===== config.mk =====
export PLATFORM = asap7
export DESIGN_NAME = fpu_add_scheduler
export DESIGN_NICKNAME = d
export VERILOG_FILES = /design/src/rtl/fpu_add_scheduler.sv
export SDC_FILE = /design/constraint.sdc
export NUM_CORES = 1
export LEC_CHECK = 0
export BUFFER_PORTS_ARGS = -buffer_cell BUFx2_ASAP7_75t_R
export CAP_MARGIN = 20
export CELL_PAD_IN_SITES_DETAIL_PLACEMENT = 2
export CELL_PAD_IN_SITES_GLOBAL_PLACEMENT = 2
export CORE_AREA = 1 1 20.5 20.7
export CORNER = WC
export DETAILED_ROUTE_END_ITERATION = 12
export DIE_AREA = 0 0 21.5 21.7
export HOLD_SLACK_MARGIN = 2.0
export PLACE_DENSITY = 0.78
export SLEW_MARGIN = 20
export SYNTH_ARGS = -nofsm -noshare
export SYNTH_HDL_FRONTEND = slang
export SYNTH_SLANG_ARGS = --single-unit

===== constraint.sdc =====
# times in ps, capacitances in fF
create_clock -name clk -period 460 [get_ports clk]
set_input_delay 46 -clock clk [delete_from_list [all_inputs] [get_ports clk]]
set_output_delay 46 -clock clk [all_outputs]
set_load 3 [all_outputs]

===== src/rtl/fpu_add_scheduler.sv =====
// fpu_add_scheduler: round-robin scheduler sharing one combinational FP adder.
// Ports: req_valid/req_sub/req_a/req_b in, one-hot req_ready out; add_a/add_b
// drive the external adder and add_sum is its result; res_valid/res_sum/res_id
// form the tagged result port, back-pressured by res_ready; busy flags non-IDLE.
module fpu_add_scheduler #(
    parameter int N_REQ         = 4,
    parameter int ID_W          = 2,
    parameter int total_size    = 32,
    parameter int SETTLE_CYCLES = 1
) (
    input  logic                        clk,
    input  logic                        rst_n,
    input  logic [N_REQ-1:0]            req_valid,
    input  logic [N_REQ-1:0]            req_sub,
    input  logic [N_REQ*total_size-1:0] req_a,
    input  logic [N_REQ*total_size-1:0] req_b,
    output logic [N_REQ-1:0]            req_ready,
    output logic [total_size-1:0]       add_a,
    output logic [total_size-1:0]       add_b,
    input  logic [total_size-1:0]       add_sum,
    output logic                        res_valid,
    output logic [total_size-1:0]       res_sum,
    output logic [ID_W-1:0]             res_id,
    input  logic                        res_ready,
    output logic                        busy
);
    typedef enum logic [1:0] {IDLE, EXEC, DONE} state_t;

    state_t                state_q, state_d;
    logic [ID_W-1:0]       ptr_q, ptr_d;
    logic [ID_W-1:0]       id_q, id_d;
    logic [ID_W-1:0]       res_id_q, res_id_d;
    logic [3:0]            cnt_q, cnt_d;
    logic [total_size-1:0] add_a_q, add_a_d;
    logic [total_size-1:0] add_b_q, add_b_d;
    logic [total_size-1:0] res_sum_q, res_sum_d;
    logic                  res_valid_q, res_valid_d;
    logic                  busy_q;

    logic                  found;
    logic [ID_W-1:0]       gnt_id;
    logic [total_size-1:0] sel_a, sel_b;
    logic                  sel_sub;

    // Requesters above the last winner are searched first, then the
    // search wraps to 0..ptr, so the last winner ends up last in line.
    always_comb begin
        found  = 1'b0;
        gnt_id = '0;
        for (int i = 0; i < N_REQ; i++) begin
            if (!found && req_valid[i] && i > int'(ptr_q)) begin
                found  = 1'b1;
                gnt_id = ID_W'(i);
            end
        end
        for (int i = 0; i < N_REQ; i++) begin
            if (!found && req_valid[i] && i <= int'(ptr_q)) begin
                found  = 1'b1;
                gnt_id = ID_W'(i);
            end
        end
    end

    always_comb begin
        req_ready = '0;
        sel_a     = '0;
        sel_b     = '0;
        sel_sub   = 1'b0;
        for (int i = 0; i < N_REQ; i++) begin
            if (gnt_id == ID_W'(i)) begin
                sel_a        = req_a[i*total_size +: total_size];
                sel_b        = req_b[i*total_size +: total_size];
                sel_sub      = req_sub[i];
                req_ready[i] = found && (state_q == IDLE);
            end
        end
    end

    always_comb begin
        state_d     = state_q;
        ptr_d       = ptr_q;
        id_d        = id_q;
        cnt_d       = cnt_q;
        add_a_d     = add_a_q;
        add_b_d     = add_b_q;
        res_sum_d   = res_sum_q;
        res_id_d    = res_id_q;
        res_valid_d = res_valid_q;
        unique case (state_q)
            IDLE: begin
                if (found) begin
                    add_a_d = sel_a;
                    // Subtraction is addition with B's sign flipped.
                    add_b_d = {sel_b[total_size-1] ^ sel_sub,
                               sel_b[total_size-2:0]};
                    id_d    = gnt_id;
                    ptr_d   = gnt_id;
                    cnt_d   = 4'(SETTLE_CYCLES - 1);
                    state_d = EXEC;
                end
            end
            EXEC: begin
                if (cnt_q != 4'd0) begin
                    cnt_d = cnt_q - 4'd1;
                end else begin
                    res_sum_d   = add_sum;
                    res_id_d    = id_q;
                    res_valid_d = 1'b1;
                    state_d     = DONE;
                end
            end
            DONE: begin
                if (res_ready) begin
                    res_valid_d = 1'b0;
                    state_d     = IDLE;
                end
            end
            default: state_d = IDLE;
        endcase
    end

    always_ff @(posedge clk or negedge rst_n) begin
        if (!rst_n) begin
            state_q     <= IDLE;
            ptr_q       <= ID_W'(N_REQ - 1);
            id_q        <= '0;
            cnt_q       <= '0;
            add_a_q     <= '0;
            add_b_q     <= '0;
            res_sum_q   <= '0;
            res_id_q    <= '0;
            res_valid_q <= 1'b0;
            busy_q      <= 1'b0;
        end else begin
            state_q     <= state_d;
            ptr_q       <= ptr_d;
            id_q        <= id_d;
            cnt_q       <= cnt_d;
            add_a_q     <= add_a_d;
            add_b_q     <= add_b_d;
            res_sum_q   <= res_sum_d;
            res_id_q    <= res_id_d;
            res_valid_q <= res_valid_d;
            busy_q      <= (state_d != IDLE);
        end
    end

    assign add_a     = add_a_q;
    assign add_b     = add_b_q;
    assign res_sum   = res_sum_q;
    assign res_id    = res_id_q;
    assign res_valid = res_valid_q;
    assign busy      = busy_q;

endmodule


==> metrics.yaml <==
hold_violations: 0
cts_sinks: 110
wirelength_um: 3850
crit_arrival_ps: 588
status: "finished with violations"
combPwrFrac_pct: 64.3
grt_use_total_pct: 9.70
initial_core_util_pct: 24.7
vdd_drop_max_mv: 2.25
vias: 9277
grt_max_degree: 55
antenna_cells: 0
final_cell_count_no_fill: 1368
grt-ovfl-total: 0
finalCritPeriodShare_pct: 111
yosysWarnings: 1
routed_via_density: 6.78
grt_first_pass_wirelength_um: 5510
drc: 0
die_y_um: 21.7
cts_tree: "built"
fp.dieW_um: 21.5
critical_path_class: "reg2reg"
finalMaxSlewViolations: 0
swShare_pct: 39.5
wl_per_cell_um: 2.81
seqPwrFrac_pct: 28.1
critPathCaptureType: "register"
core_area_um2: 378
clock_latency_ps: 104
numCtsBuffers: 9
nFillCells: 2372
cts.clk_slew.worst_paths_ps: 48
power.density_mw_per_mm2: 11300
multi_input_area_um2: 41.8
maxSlewHeadroom_pct: 53.4
skew_ps: 7.92
design.die.area_um2: 467
clkPwrFrac_pct: 7.6
fmax_mhz: 1950
layout_setup_ws_ps: -51.8
ys_types: 29
setup_tns_ps: -2718
drtAntennaViolNets: 0
cts_root_buffer: "BUFx4"
portBuffers: 402
critical_path.startpoint_type: "register"
power_w: 0.00155
syn_to_final_growth_pct: 47.1
grt_setup_unrepaired: "yes"
pre_cts_ws_ps: 2.42
place.gp.congestion: 0.597
regArea_um2: 41.7
hpwl_um: 2900
p_leak_nw: 1430
p_sw_w: 0.000612
synth.avg_cell_area_um2: 0.141
synth_cells: 662
grt_pass1_vias: 9176
worstMarginPinSlew_ps: 149
internal-power_w: 0.000935
finalSetupViolCount: 68
clockBufferDepth: 2
cts_max_level: 3
first_pass_iters: 3
nNetsFinal: 1519
ioPinCount: 403
dp.cells: 1296
crit_fanout: 5
rows: 72
syn_area_um2: 93.2
drive_above_1_share_pct: 61.5
holdWs_ps: 16.2
maxCapViolCount: 0
cp.required_ps: 537
ys_ff_latch: 110
min_path_type: "in2reg"
first_iter_violations: 183
violations: "setup timing"
period_minus_slack_ps: 512
seq_area_frac_synth_pct: 44.8
==> per-stage QoR <==
step / instance area, µm² / utilization [%]
after floorplan: 97.9 / -
after global placement: 130 / 34.3
after detailed placement: 130 / 34.3
after CTS: 136 / 35.9
after global routing: 137 / 36.3
final: 137 / 36.3
==> critical path, stage by stage, from the launching register on <==
cell         delay (ps)
DFFASRHQNx1         112
INVx3                20
BUFx3                30
BUFx4f               28
AO21x1               40
AO32x2               77
BUFx3                40
AO222x2              66
AOI211x1             27
OA31x2               44
==> layout make-up <==
| cell class | instances | area share [%] |
|---|---|---|
| Clock buffer | 12 | 0.979 |
| Inverter | 113 | 3.64 |
| Tie cell | 110 | 3.51 |
| Timing Repair Buffer | 489 | 27.8 |
| Sequential cell | 110 | 30.4 |
| Tap cell | 144 | 3.06 |
| Clock inverter | 3 | 0.170 |
| Multi-Input combinational cell | 387 | 30.5 |
==> per-layer routing <==
layer	up-vias	share of wire [%]	track usage (%)	wire length, µm
M1	3309	-	-	-
M2	4987	35	19.4	1330
M3	651	44	18.0	1710
M4	326	9.5	3.71	367
M5	2	11	7.05	434
M6	2	0	0	0
M7	-	0.026	0	1
==> cells by family (layout without fill, tap and decap cells) <==
| group | count (synthesis) | in the layout | share of synthesized area (%) |
|---|---|---|---|
| other cells | 1 | 110 | 0.0469 |
| flops | 110 | 110 | 44.8 |
| buf+inv | 165 | 617 | 10.7 |
| compound gates | 196 | 197 | 26.5 |
| simple gates | 190 | 190 | 18.0 |
==> sequential cells by signal (all words and copies together), names as in the netlist <==
name,count
state_q,2
res_sum,32
res_valid,1
res_id,2
busy,1
cnt_q,4
id_q,2
ptr_q,2
add_b,32
add_a,32
==> timing repair <==
item                                    CTS  global route
endpoints found under the setup margin   37            68
hold buffers                             38             1
endpoints found under the hold margin    67             1
cloned                                    3             3
pin swaps                                10             8
setup buffers                             9             3
==> synthesized netlist by cell type <==
master       count  share of area (%)
BUFx3            7               0.66
INVx3            1              0.078
BUFx2           37                2.9
DFFASRHQNx1    110                 45
AOI211x1         1               0.19
AND2x2          99                9.3
OR2x2            3               0.28
AO222x2         64                 12
TIEHIx1          1              0.047
INVx1          112                5.3
BUFx4f           1               0.13
AND3x1           5               0.47
OAI21x1          4               0.50
AO221x1          2               0.31
NOR2x1           4               0.38
NAND2x1          9               0.85
AO32x1           2               0.25
OA211x2          2               0.25
BUFx6f           2               0.31
OA21x2          71                7.8
AO21x1          41                3.8
AOI22x1          2               0.31
NOR2x2           2               0.31
OA22x2           1               0.16
OA31x2           1               0.23
AOI21x1          5               0.63
AND4x1           1               0.11
OR3x1           67                6.3
BUFx12f          5                1.4
==> power by group through the flow <==
stage / clock network (W) / logic [W] / registers (W)
global placement: 0 / 0.000947 / 0.000441
global route: 0.000129 / 0.00105 / 0.000441
detailed placement: 0 / 0.000953 / 0.000444
finish: 0.000118 / 0.000996 / 0.000435
floorplan: 0 / 0.000716 / 0.000439
CTS: 0.000122 / 0.000988 / 0.000435
==> final timing paths <==
kind | to | startpoint | slack, ps | depth (start not counted)
worst max-delay path | add_b[31] | ptr_q[1] | -52 | 9
worst min-delay path | res_sum[12] | add_sum[12] | 16 | 4
worst max register to register | add_b[31] | ptr_q[1] | -52 | 9
worst min register to register | id_q[0] | id_q[0] | 90 | 1
max in group asynchronous | ptr_q[1] | rst_n | 370 | 4
min in group asynchronous | add_a[2] | rst_n | 17 | 4
==> cell usage in the layout, fill, tap and decap left out, types with 3 or more instances in the layout <==
| master | count |
|---|---|
| BUFx3 | 15 |
| AOI21x1 | 5 |
| DFFASRHQNx1 | 110 |
| BUFx2 | 447 |
| OR2x2 | 3 |
| AND3x1 | 5 |
| INVx1 | 111 |
| AO222x2 | 64 |
| OR3x1 | 67 |
| NAND2x1 | 8 |
| INVx3 | 3 |
| TIEHIx1 | 110 |
| NOR2x1 | 4 |
| OAI21x1 | 4 |
| OA21x2 | 71 |
| BUFx6f | 23 |
| AO21x1 | 40 |
| AND2x2 | 97 |
| BUFx4 | 9 |
Note: power is estimated with default switching activity, not from simulation.
